--- src/rtl/mem_controller_if.sv ---
// mem_controller_if: CPU-side and backing-memory-side bus bundle for mem_controller.
//   slave  : controller view (CPU requests + ext responses in, results + ext requests out)
//   master : environment view (CPU and backing memory)
interface mem_controller_if;
  logic [31:0] mem_instr_addr;
  logic [31:0] mem_addr;
  logic [31:0] mem_wr_data;
  logic        mem_wr;
  logic        mem_rd;
  logic [31:0] mem_instr_data;
  logic [31:0] mem_rd_data;
  logic        mem_valid;
  logic        mem_err;
  logic [31:0] ext_addr;
  logic [31:0] ext_wdata;
  logic        ext_we;
  logic        ext_req;
  logic [31:0] ext_rdata;
  logic        ext_ack;
  modport slave (
    input  mem_instr_addr, mem_addr, mem_wr_data, mem_wr, mem_rd, ext_rdata, ext_ack,
    output mem_instr_data, mem_rd_data, mem_valid, mem_err, ext_addr, ext_wdata, ext_we, ext_req
  );
  modport master (
    output mem_instr_addr, mem_addr, mem_wr_data, mem_wr, mem_rd, ext_rdata, ext_ack,
    input  mem_instr_data, mem_rd_data, mem_valid, mem_err, ext_addr, ext_wdata, ext_we, ext_req
  );
endinterface

--- src/rtl/mem_controller.sv ---
// mem_controller: sequences an optional data access then an instruction fetch onto one backing memory.
//   clk   : rising-edge clock
//   rst_n : asynchronous active-low reset
//   bus   : mem_controller_if.slave (CPU request/result and backing-memory request/response)
//   TIMEOUT  : max cycles to wait for ext_ack per access (1-255)
//   ERR_DATA : read data substituted on a timed-out read or fetch
module mem_controller #(
  parameter int unsigned TIMEOUT  = 255,
  parameter logic [31:0] ERR_DATA = 32'hDEAD_BEEF
) (
  input logic             clk,
  input logic             rst_n,
  mem_controller_if.slave bus
);
  typedef enum logic [1:0] {IDLE, DATA, FETCH, DONE} state_t;
  localparam logic [7:0] LAST = 8'(TIMEOUT - 1);
  state_t      state_q, state_d;
  logic [31:0] iaddr_q, iaddr_d;
  logic        wr_q, wr_d, rd_q, rd_d;
  logic [31:0] ext_addr_q, ext_addr_d, ext_wdata_q, ext_wdata_d;
  logic        ext_we_q, ext_we_d, ext_req_q, ext_req_d;
  logic [31:0] instr_q, instr_d, rd_data_q, rd_data_d;
  logic        valid_q, valid_d, err_q, err_d, mem_err_q, mem_err_d;
  logic [7:0]  cnt_q, cnt_d;
  logic        busy, tmo, fin;
  logic [31:0] reply;
  assign busy  = state_q == DATA || state_q == FETCH;
  // The final waiting cycle times out only if ext_ack is absent; an ack there still wins.
  assign tmo   = busy && !bus.ext_ack && cnt_q == LAST;
  assign fin   = busy && (bus.ext_ack || tmo);
  assign reply = bus.ext_ack ? bus.ext_rdata : ERR_DATA;
  always_comb begin
    state_d     = state_q;
    iaddr_d     = iaddr_q;
    wr_d        = wr_q;
    rd_d        = rd_q;
    ext_addr_d  = ext_addr_q;
    ext_wdata_d = ext_wdata_q;
    ext_we_d    = ext_we_q;
    instr_d     = instr_q;
    rd_data_d   = rd_data_q;
    err_d       = err_q;
    cnt_d       = fin ? 8'd0 : cnt_q + 8'd1;
    case (state_q)
      IDLE: begin
        iaddr_d     = bus.mem_instr_addr;
        wr_d        = bus.mem_wr;
        rd_d        = bus.mem_rd;
        err_d       = 1'b0;
        cnt_d       = 8'd0;
        state_d     = (bus.mem_wr || bus.mem_rd) ? DATA : FETCH;
        ext_addr_d  = (bus.mem_wr || bus.mem_rd) ? bus.mem_addr : bus.mem_instr_addr;
        ext_we_d    = bus.mem_wr;
        ext_wdata_d = bus.mem_wr_data;
      end
      DATA: if (fin) begin
        state_d    = FETCH;
        ext_addr_d = iaddr_q;
        ext_we_d   = 1'b0;
        err_d      = err_q | tmo;
        // Write wins when both requests were captured, so only a pure read updates load data.
        rd_data_d  = (rd_q && !wr_q) ? reply : rd_data_q;
      end
      FETCH: if (fin) begin
        state_d = DONE;
        instr_d = reply;
        err_d   = err_q | tmo;
      end
      default: state_d = IDLE;
    endcase
    // Outputs are registered decodes of the next state so they align with the state register.
    ext_req_d = state_d == DATA || state_d == FETCH;
    valid_d   = state_d == DONE;
    mem_err_d = valid_d && err_d;
  end
  always_ff @(posedge clk or negedge rst_n) begin
    if (!rst_n) begin
      state_q     <= IDLE;
      iaddr_q     <= '0;
      wr_q        <= 1'b0;
      rd_q        <= 1'b0;
      ext_addr_q  <= '0;
      ext_wdata_q <= '0;
      ext_we_q    <= 1'b0;
      ext_req_q   <= 1'b0;
      instr_q     <= '0;
      rd_data_q   <= '0;
      valid_q     <= 1'b0;
      err_q       <= 1'b0;
      mem_err_q   <= 1'b0;
      cnt_q       <= '0;
    end else begin
      state_q     <= state_d;
      iaddr_q     <= iaddr_d;
      wr_q        <= wr_d;
      rd_q        <= rd_d;
      ext_addr_q  <= ext_addr_d;
      ext_wdata_q <= ext_wdata_d;
      ext_we_q    <= ext_we_d;
      ext_req_q   <= ext_req_d;
      instr_q     <= instr_d;
      rd_data_q   <= rd_data_d;
      valid_q     <= valid_d;
      err_q       <= err_d;
      mem_err_q   <= mem_err_d;
      cnt_q       <= cnt_d;
    end
  end
  assign bus.ext_addr       = ext_addr_q;
  assign bus.ext_wdata      = ext_wdata_q;
  assign bus.ext_we         = ext_we_q;
  assign bus.ext_req        = ext_req_q;
  assign bus.mem_instr_data = instr_q;
  assign bus.mem_rd_data    = rd_data_q;
  assign bus.mem_valid      = valid_q;
  assign bus.mem_err        = mem_err_q;
endmodule

--- src/flat_wrapper.sv ---
// flat-port wrapper written by rule: the top's interface ports become plain ports
module mem_controller_flat 
#(
  parameter int unsigned TIMEOUT  = 255,
  parameter logic [31:0] ERR_DATA = 32'hDEAD_BEEF
)
  (clk, rst_n, bus_mem_instr_addr, bus_mem_addr, bus_mem_wr_data, bus_mem_wr, bus_mem_rd, bus_ext_rdata, bus_ext_ack, bus_mem_instr_data, bus_mem_rd_data, bus_mem_valid, bus_mem_err, bus_ext_addr, bus_ext_wdata, bus_ext_we, bus_ext_req);
  mem_controller_if bus_i ();
  input logic clk;
  input logic rst_n;
  input wire logic [$bits(bus_i.mem_instr_addr)-1:0] bus_mem_instr_addr;
  input wire logic [$bits(bus_i.mem_addr)-1:0] bus_mem_addr;
  input wire logic [$bits(bus_i.mem_wr_data)-1:0] bus_mem_wr_data;
  input wire logic [$bits(bus_i.mem_wr)-1:0] bus_mem_wr;
  input wire logic [$bits(bus_i.mem_rd)-1:0] bus_mem_rd;
  input wire logic [$bits(bus_i.ext_rdata)-1:0] bus_ext_rdata;
  input wire logic [$bits(bus_i.ext_ack)-1:0] bus_ext_ack;
  output wire logic [$bits(bus_i.mem_instr_data)-1:0] bus_mem_instr_data;
  output wire logic [$bits(bus_i.mem_rd_data)-1:0] bus_mem_rd_data;
  output wire logic [$bits(bus_i.mem_valid)-1:0] bus_mem_valid;
  output wire logic [$bits(bus_i.mem_err)-1:0] bus_mem_err;
  output wire logic [$bits(bus_i.ext_addr)-1:0] bus_ext_addr;
  output wire logic [$bits(bus_i.ext_wdata)-1:0] bus_ext_wdata;
  output wire logic [$bits(bus_i.ext_we)-1:0] bus_ext_we;
  output wire logic [$bits(bus_i.ext_req)-1:0] bus_ext_req;
  assign bus_i.mem_instr_addr = bus_mem_instr_addr;
  assign bus_i.mem_addr = bus_mem_addr;
  assign bus_i.mem_wr_data = bus_mem_wr_data;
  assign bus_i.mem_wr = bus_mem_wr;
  assign bus_i.mem_rd = bus_mem_rd;
  assign bus_i.ext_rdata = bus_ext_rdata;
  assign bus_i.ext_ack = bus_ext_ack;
  assign bus_mem_instr_data = bus_i.mem_instr_data;
  assign bus_mem_rd_data = bus_i.mem_rd_data;
  assign bus_mem_valid = bus_i.mem_valid;
  assign bus_mem_err = bus_i.mem_err;
  assign bus_ext_addr = bus_i.ext_addr;
  assign bus_ext_wdata = bus_i.ext_wdata;
  assign bus_ext_we = bus_i.ext_we;
  assign bus_ext_req = bus_i.ext_req;
  mem_controller #(.TIMEOUT(TIMEOUT), .ERR_DATA(ERR_DATA)) u_core (.clk(clk), .rst_n(rst_n), .bus(bus_i));
endmodule
--- config.mk ---
export PLATFORM = asap7
export DESIGN_NAME = mem_controller_flat
export DESIGN_NICKNAME = d
export VERILOG_FILES = /design/src/rtl/mem_controller_if.sv /design/src/rtl/mem_controller.sv /design/src/flat_wrapper.sv
export SDC_FILE = /design/constraint.sdc
export NUM_CORES = 1
export LEC_CHECK = 0
export ABC_AREA = 1
export BUFFER_PORTS_ARGS = -buffer_cell BUFx2_ASAP7_75t_R
export CAP_MARGIN = 20
export CORE_UTILIZATION = 55
export CORNER = WC
export CTS_CLUSTER_DIAMETER = 50
export DETAILED_ROUTE_END_ITERATION = 7
export PLACE_DENSITY = 0.83
export SLEW_MARGIN = 20
export SYNTH_ARGS = -nofsm -noshare
export SYNTH_HDL_FRONTEND = slang
export SYNTH_SLANG_ARGS = --single-unit
--- constraint.sdc ---
# times in ps, capacitances in fF
create_clock -name clk -period 530 [get_ports clk]
set_clock_uncertainty 20 [all_clocks]
set_input_delay 106 -clock clk [delete_from_list [all_inputs] [get_ports clk]]
set_output_delay 106 -clock clk [all_outputs]
set_load 3 [all_outputs]
==> impl_metrics.env, run 1 <==
export IMPL_status="complete, no violations"
export IMPL_cts_root_buf="BUFx4"
export IMPL_powerDensity_nw_per_um2=10100
export IMPL_yosys_warnings=1
export IMPL_nets=1561
export IMPL_drt_first_pass_iters=4
export IMPL_grt_pass1_vias=9521
export IMPL_post_route_period_util_pct=96.7
export IMPL_crit_start="u_core.state_q[0]"
export IMPL_rows=58
export IMPL_pin_count=265
export IMPL_num_vias=10100
export IMPL_via_per_inst=6.51
export IMPL_grt_first_pass_wirelength_um=4710
export IMPL_power_mw=1.72
export IMPL_layout_commonest_cell="BUFx2"
export IMPL_rsz0062_at_grt="false"
export IMPL_peakVddDrop_mv=4.97
export IMPL_setup_violations=0
export IMPL_wl_m4_um=447
export IMPL_fmax_mhz=1950
export IMPL_ys_types=24
export IMPL_overflow=0
export IMPL_synth_seq_cells=177
export IMPL_worst_setup_path_end_kind="flop"
export IMPL_place_gp_congestion=0.545
export IMPL_wl_m2_um=996
export IMPL_place_area_sq_um=164
export IMPL_layout_common_cells="BUFx2 (281), DFFASRHQNx1 (177), TIEHIx1 (177), INVx1 (175), NAND2x1 (114)"
export IMPL_relSlewSlack_pct=24.3
export IMPL_finalHoldViolCount=0
export IMPL_routed_wl_um=2950
export IMPL_dieArea_sq_um=315
export IMPL_cts_buffers=17
export IMPL_setup_tns_ps=0
export IMPL_syn_inst=994
export IMPL_cp_data_required_time_ps=603
export IMPL_critical_path_endpoint="u_core.bus.mem_instr_data[14]"
export IMPL_routedWlPerCell_um=1.89
export IMPL_hold_ws_ps=6.50
export IMPL_critPathLaunchType="flop"
export IMPL_cp_arrival_ps=586
export IMPL_die_w_um=17.8
export IMPL_p_leak_nw=1550
export IMPL_insertion_delay_ps=125
export IMPL_drtIter0Drc=194
export IMPL_final_max_slew_viol_count=0
export IMPL_r2r_end="u_core.bus.mem_instr_data[14]"
export IMPL_synth_avg_cell_area_sq_um=0.137
export IMPL_tightestPinTransition_ps=242
export IMPL_final_cell_area_sq_um=171
export IMPL_synth_area_sq_um=137
export IMPL_max_cap_violations=0
export IMPL_cts_sink_count=177
export IMPL_drtAntennaViolNets=0
export IMPL_h_tree_depth=4
export IMPL_synth_top_area_share_pct=49.1
export IMPL_clk_pin_slew_ps=29
export IMPL_clockBufferDepth=2
export IMPL_cts_tree="done"
export IMPL_yosys_top_cells_area="DFFASRHQNx1 (49%), NAND2x1 (7.3%), INVx1 (5.7%)"
export IMPL_antenna_cells=0
export IMPL_io_buffers=264
export IMPL_r2r_start="u_core.state_q[0]"
export IMPL_die_y_um=17.8
export IMPL_yosysTopAreaCell="DFFASRHQNx1"
export IMPL_track_usage_pct=11.3
export IMPL_route_detailed_drc=0
export IMPL_core_area_sq_um=246
export IMPL_r2r_setup_slack_ps=18
export IMPL_wl_m3_um=1390
export IMPL_hold_path_class="in2reg"
export IMPL_dpl_hpwl_um=2160
export IMPL_grt_max_degree=70
export IMPL_area_delta_synth_final_pct=25.0
export IMPL_reg2reg_depth=5
export IMPL_path_class="reg2reg"
export IMPL_crit_fanout=26
export IMPL_final_util_pct=69.4
export IMPL_ys_seq_area_share_pct=49.1
export IMPL_drive_gt1_share_pct=30.5
export IMPL_post_route_min_period_ps=512
export IMPL_top_signal_layer_used="M5"
export IMPL_start_util_pct=55.5
## worst max-delay path: stages (launching register included)
cell,delay (ps)
DFFASRHQNx1,141
NAND2x2,48
BUFx2,94
INVx2,57
NAND2x1,75
AO21x1,43
## sequential cells by signal (all words and copies together), names as in the netlist
| signal | cells |
|---|---|
| u_core.bus.mem_rd_data | 32 |
| u_core.bus.ext_we | 1 |
| u_core.bus.mem_valid | 1 |
| u_core.bus.mem_err | 1 |
| u_core.err_q | 1 |
| u_core.iaddr_q | 32 |
| u_core.bus.ext_req | 1 |
| u_core.bus.ext_addr | 32 |
| u_core.cnt_q | 8 |
| u_core.rd_q | 1 |
| u_core.wr_q | 1 |
| u_core.bus.mem_instr_data | 32 |
| u_core.state_q | 2 |
| u_core.bus.ext_wdata | 32 |
## metal layers
layer | vias up | track usage, %
M7 | - | 0
M1 | 3780 | -
M3 | 810 | 22.4
M2 | 5409 | 24.8
M5 | 0 | 3.32
M4 | 144 | 5.62
M6 | 0 | 0
## cells by family after synthesis
kind of cell              synth area share [%]
buffers and inverters                     9.95
and+or+nand+nor                           25.0
other                                   0.0320
AOI/OAI and AO/OA                         15.6
DFF                                       49.1
xor gates and xnor gates                 0.235
## power by group
group	internal, mW	total, mW	switching (mW)
registers	0.530	0.594	0.0637
logic	0.348	0.870	0.521
clock network	0.121	0.255	0.134
total	0.999	1.72	0.719
## worst min-delay path by stage
stage	start	end	slack (ps)	cells past startpoint
finish	bus_mem_wr_data[2]	u_core.bus.ext_wdata[2]	7	3
global route	bus_mem_wr_data[7]	u_core.bus.ext_wdata[7]	-0.1	3
CTS	rst_n	u_core.bus.mem_instr_data[9]	0.9	2
detailed placement	u_core.err_q	u_core.err_q	61	1
global placement	u_core.err_q	u_core.err_q	61	1
floorplan	u_core.err_q	u_core.err_q	56	1
## cells in the mapped netlist (all sizes together)
cell type / instances
OAI21: 66
NAND3: 3
AO21: 78
TIEHI: 1
AND2: 20
INV: 180
AND3: 72
OR3: 57
OR2: 25
NOR2: 45
XOR2: 2
NOR3: 1
AOI21: 36
OAI22: 1
OA21: 24
BUF: 62
NAND2: 144
DFFASRHQN: 177
## area by class of cell
type                            instances  area (sq um)
Fill cell                            1313          75.3
Sequential cell                       177          67.1
Multi-Input combinational cell        574          55.8
Timing Repair Buffer                  301          23.2
Inverter                              180          7.96
Tie cell                              177          7.74
Tap cell                              116          3.38
Clock buffer                           17          3.37
Clock inverter                         15          2.19
## timing repair
action,4_1_cts,5_1_grt
setup endpoints to repair,8,7
gates resized for setup,1,2
hold endpoints to repair,66,12
hold buffers,1,10
setup buffers,0,0
## per-stage QoR
| stage | std cells | setup WS, ps |
|---|---|---|
| detailed placement | 1512 | 3.13 |
| global route | 1557 | 4.86 |
| floorplan | 1170 | 80.5 |
| global placement | 1512 | 8.45 |
| finish | 1557 | 17.6 |
| CTS | 1545 | 14.3 |
Note: power is estimated with default switching activity, not from simulation.
==> run 2: changes to the inputs <==
CORE_UTILIZATION = 30   (was 55)
PLACE_DENSITY = 0.51   (was 0.83)
==> impl_metrics.env, run 2 (synthesis gave the netlist of run 1 again) <==
export IMPL_status="complete, no violations"
export IMPL_hold_path_class="in2reg"
export IMPL_grt_pass1_vias=9264
export IMPL_p_leak_nw=1590
export IMPL_reg2reg_depth=7
export IMPL_grt_first_pass_wirelength_um=5160
export IMPL_h_tree_depth=4
export IMPL_drive_gt1_share_pct=30.2
export IMPL_setup_violations=0
export IMPL_drtIter0Drc=221
export IMPL_area_delta_synth_final_pct=26.8
export IMPL_track_usage_pct=7.71
export IMPL_place_gp_congestion=0.535
export IMPL_grt_max_degree=66
export IMPL_fmax_mhz=1980
export IMPL_post_place_ws_ps=26.8
export IMPL_die_w_um=23.3
export IMPL_rsz0062_at_grt="false"
export IMPL_post_route_period_util_pct=95.1
export IMPL_path_class="reg2reg"
export IMPL_postCtsSetupBuffers=0
export IMPL_routedWlPerCell_um=2.14
export IMPL_layout_common_cells="BUFx2 (277), INVx1 (177), DFFASRHQNx1 (177), TIEHIx1 (177), NAND2x1 (114)"
export IMPL_hold_end="u_core.bus.ext_wdata[14]"
export IMPL_route_detailed_drc=0
export IMPL_via_per_inst=6.27
export IMPL_power_mw=1.82
export IMPL_final_cell_area_sq_um=173
export IMPL_cts_sink_count=177
export IMPL_max_cap_violations=0
export IMPL_routed_wl_um=3410
export IMPL_worst_setup_path_end_kind="flop"
export IMPL_clk_pin_slew_ps=20
export IMPL_core_area_sq_um=448
export IMPL_insertion_delay_ps=118
export IMPL_cts_root_buf="BUFx8"
export IMPL_layout_commonest_cell="BUFx2"
export IMPL_start_util_pct=30.5
export IMPL_powerDensity_nw_per_um2=10500
export IMPL_cp_data_required_time_ps=593
export IMPL_nFillCells=2305
export IMPL_num_vias=9981
export IMPL_cts_tree="done"
export IMPL_tightestPinTransition_ps=237
export IMPL_overflow=0
export IMPL_drtAntennaViolNets=0
export IMPL_dieArea_sq_um=545
export IMPL_relSlewSlack_pct=25.9
export IMPL_finalHoldViolCount=0
export IMPL_critPathLaunchType="flop"
export IMPL_antenna_cells=0
export IMPL_post_route_min_period_ps=504
export IMPL_cts_buffers=17
export IMPL_r2r_end="u_core.bus.ext_addr[27]"
export IMPL_peakVddDrop_mv=4.32
export IMPL_setup_tns_ps=0
export IMPL_holdCritStartpoint="bus_mem_wr_data[14]"
export IMPL_r2r_setup_slack_ps=26
export IMPL_rows=78
export IMPL_r2r_start="u_core.state_q[0]"
export IMPL_die_y_um=23.3
export IMPL_final_max_slew_viol_count=0
export IMPL_final_cells=1593
export IMPL_nets=1557
export IMPL_io_buffers=264
export IMPL_dp_cells=1558
export IMPL_dpl_hpwl_um=2430
export IMPL_clockBufferDepth=2
export IMPL_worst_slack_ps=25.9
export IMPL_hold_ws_ps=15.1
export IMPL_place_area_sq_um=165
export IMPL_drt_first_pass_iters=4
export IMPL_hold_path_cell_count=3
export IMPL_pin_count=265
export IMPL_cp_arrival_ps=567
export IMPL_final_util_pct=38.7
export IMPL_crit_fanout=65
run 2: changes by cell type in the layout (fill, tap and decap cells not counted), moves of 3 or more:
cell,delta
BUFx16f,+16
INVx5,-7
BUFx3,+3
BUFx8,+8
BUFx10,-13
BUFx2,-4
INVx8,-4
run 2: layout make-up:
| class | count | area (sq um) | share of cell area [%] |
|---|---|---|---|
| Timing Repair Buffer | 297 | 22.5 | 13.0 |
| Clock buffer | 27 | 7.04 | 4.07 |
| Tap cell | 156 | 4.55 | 2.63 |
| Tie cell | 177 | 7.74 | 4.47 |
| Sequential cell | 177 | 67.1 | 38.7 |
| Clock inverter | 5 | 0.437 | 0.253 |
| Multi-Input combinational cell | 574 | 55.8 | 32.2 |
| Inverter | 180 | 7.93 | 4.58 |
run 2: metal layers:
metal | wire (um) | global-route usage [%] | vias up | share of wire, %
M7 | 0 | 0 | - | 0
M6 | 0 | 0 | 0 | 0
M5 | 135 | 2.48 | 0 | 4.0
M4 | 366 | 3.86 | 128 | 11
M3 | 1510 | 14.0 | 547 | 44
M2 | 1390 | 17.9 | 5534 | 41
M1 | - | - | 3772 | -
run 2: timing repair:
action                                  4_1_cts  5_1_grt
hold endpoints to repair                     33        0
endpoints found under the setup margin        0       10
hold buffers                                  3        0
gates resized for setup                       0        1
run 2: worst max-delay path by stage:
stage                      start                       endpoint  slack, ps  cells past startpoint
6_report       u_core.state_q[0]        u_core.bus.ext_addr[27]         26                      7
5_1_grt        u_core.state_q[1]  u_core.bus.mem_instr_data[14]          6                      6
4_1_cts        u_core.state_q[0]        u_core.bus.ext_addr[17]         27                      7
3_5_place_dp   u_core.state_q[0]        u_core.bus.ext_addr[16]         27                      7
3_3_place_gp   u_core.state_q[0]        u_core.bus.ext_addr[30]         34                      7
2_1_floorplan        bus_ext_ack        u_core.bus.ext_addr[10]         81                      8
run 2: power breakdown:
part	switching, mW	internal, mW	total [mW]
combinational	0.527	0.347	0.875
sequential	0.0607	0.531	0.592
clock	0.130	0.222	0.352
total	0.717	1.10	1.82
run 2: worst max-delay path, stage by stage (launching register included):
cell	delay, ps
DFFASRHQNx1	116
INVx1	47
NAND2x2	35
BUFx8	85
NOR2x1	50
AOI21x1	29
NAND2x1	22
NAND2x1	21
==> run 3: changes to the inputs <==
PLACE_DENSITY = 0.48   (was 0.51)
==> impl_metrics.env, run 3 (synthesis gave the netlist of run 1 again) <==
export IMPL_nets=1558
export IMPL_nFillCells=2379
export IMPL_swShare_pct=39.8
export IMPL_p_int_mw=1.09
export IMPL_cts_sink_count=177
export IMPL_r2r_setup_slack_ps=32
export IMPL_grt_pass1_vias=9370
export IMPL_antenna_cells=0
export IMPL_clockBufferDepth=2
export IMPL_critPathMaxStageDelay_ps=125
export IMPL_r2r_end="u_core.bus.mem_instr_data[20]"
export IMPL_cp_top_family="buffers and inverters"
export IMPL_rows=78
export IMPL_cp_depth=6
export IMPL_relSlewSlack_pct=26.9
export IMPL_layout_commonest_cell="BUFx2"
export IMPL_power_clock_fraction_pct=18.9
export IMPL_dp_cells=1559
export IMPL_start_util_pct=30.5
export IMPL_critical_path_endpoint="u_core.bus.mem_instr_data[20]"
export IMPL_cts_buffers=17
export IMPL_track_usage_pct=7.87
export IMPL_grt_util_m3_pct=14.6
export IMPL_drt_first_pass_iters=4
export IMPL_hold_path_cell_count=3
export IMPL_path_class="reg2reg"
export IMPL_pin_count=265
export IMPL_regArea_sq_um=67.1
export IMPL_power_mw=1.81
export IMPL_cts_root_buf="BUFx8"
export IMPL_die_w_um=23.3
export IMPL_worst_setup_path_end_kind="flop"
export IMPL_dieArea_sq_um=545
export IMPL_top_usage_layer="M2"
export IMPL_layout_common_cells="BUFx2 (277), INVx1 (177), DFFASRHQNx1 (177), TIEHIx1 (177), NAND2x1 (114)"
export IMPL_reg2reg_depth=6
export IMPL_post_place_ws_ps=22.0
export IMPL_post_route_min_period_ps=498
export IMPL_die_y_um=23.3
export IMPL_grt_first_pass_wirelength_um=5210
export IMPL_routed_wl_um=3440
export IMPL_core_area_sq_um=448
export IMPL_final_max_slew_viol_count=0
export IMPL_crit_start="u_core.state_q[1]"
export IMPL_hold_path_class="in2reg"
export IMPL_critPathLaunchType="flop"
export IMPL_cp_data_required_time_ps=593
export IMPL_drtAntennaViolNets=0
export IMPL_area_delta_synth_final_pct=26.6
export IMPL_postCtsSetupBuffers=0
export IMPL_crit_fanout=26
export IMPL_grt_use_m2_pct=17.5
export IMPL_power_switching_uw=719
export IMPL_insertion_delay_ps=120
export IMPL_post_route_period_util_pct=94.0
export IMPL_h_tree_depth=4
export IMPL_setup_violations=0
export IMPL_via_per_inst=6.21
export IMPL_max_cap_violations=0
export IMPL_grt_max_degree=69
export IMPL_io_buffers=264
export IMPL_tightestPinTransition_ps=234
export IMPL_drtIter0Drc=175
export IMPL_cts_tree="done"
export IMPL_combPwrFrac_pct=48.4
export IMPL_fmax_mhz=2010
export IMPL_worst_slack_ps=31.7
export IMPL_grt_use_m4_pct=4.21
export IMPL_route_detailed_drc=0
export IMPL_powerDensity_nw_per_um2=10500
export IMPL_crit_chain="INVx3 > NAND2x2 > BUFx2 > INVx1 > NAND2x1 > AO21x1"
export IMPL_peakVddDrop_mv=5.17
export IMPL_finalHoldViolCount=0
export IMPL_cp_arrival_ps=562
export IMPL_place_gp_congestion=0.537
export IMPL_final_cells=1594
export IMPL_dpl_hpwl_um=2450
export IMPL_num_vias=9893
export IMPL_multi_input_area_sq_um=55.8
export IMPL_setup_tns_ps=0
export IMPL_clk_pin_slew_ps=20
export IMPL_routedWlPerCell_um=2.16
export IMPL_p_leak_nw=1580
export IMPL_p_seq_share_pct=32.8
export IMPL_path_buf_inv=3
export IMPL_drive_gt1_share_pct=30.3
export IMPL_status="complete, no violations"
export IMPL_r2r_start="u_core.state_q[1]"
export IMPL_rsz0062_at_grt="false"
export IMPL_crit_path_top_delay_cell="DFFASRHQNx1"
export IMPL_overflow=0
## run 3: cell type report
cell class | count | area share [%]
sequential | 177 | 38.8
multi-input combinational | 574 | 32.3
timing repair buffer | 298 | 13.1
inverter | 180 | 4.59
tie | 177 | 4.48
clock buffer | 26 | 3.84
tap | 156 | 2.63
clock inverter | 6 | 0.304
## run 3: worst min path at each step
stage | start | to
2_1_floorplan | u_core.err_q | u_core.err_q
3_3_place_gp | u_core.err_q | u_core.err_q
3_5_place_dp | u_core.err_q | u_core.err_q
4_1_cts | bus_mem_wr_data[15] | u_core.bus.ext_wdata[15]
5_1_grt | bus_mem_wr_data[18] | u_core.bus.ext_wdata[18]
6_report | bus_mem_wr_data[0] | u_core.bus.ext_wdata[0]
## run 3: power groups by stage
| stage | Sequential [mW] | Combinational [mW] | Clock, mW |
|---|---|---|---|
| after detailed placement | 0.599 | 0.887 | 0 |
| after floorplan | 0.589 | 0.667 | 0 |
| after global placement | 0.598 | 0.885 | 0 |
| after CTS | 0.593 | 0.890 | 0.349 |
| final | 0.592 | 0.874 | 0.342 |
| after global routing | 0.600 | 0.932 | 0.360 |
## run 3: layer usage
metal / vias to the layer above / wire, um / share of wire (%)
M1: 3774 / - / -
M2: 5485 / 1380 / 40
M3: 491 / 1570 / 45
M4: 143 / 352 / 10
M5: 0 / 142 / 4.1
M6: 0 / 0 / 0
M7: - / 0 / 0
## run 3: stage by stage
step	util [%]	hold WS [ps]	area (sq um)
finish	38.6	14.7	173
global route	38.6	5.44	173
CTS	38.6	6.58	173
detailed placement	36.9	59.9	166
global placement	36.9	61.1	166
floorplan	-	56.1	144
## run 3: worst reg2reg max path, stage delays in order (launching register included)
cell and delay (ps):
DFFASRHQNx1 125, INVx3 31, NAND2x2 27, BUFx2 94, INVx1 51, NAND2x1 72
AO21x1 44
## run 3: timing repair
item                                    4_1_cts  5_1_grt
endpoints found under the hold margin        53        0
endpoints found under the setup margin        0       16
resized for setup                             0        1
hold buffers                                  3        0
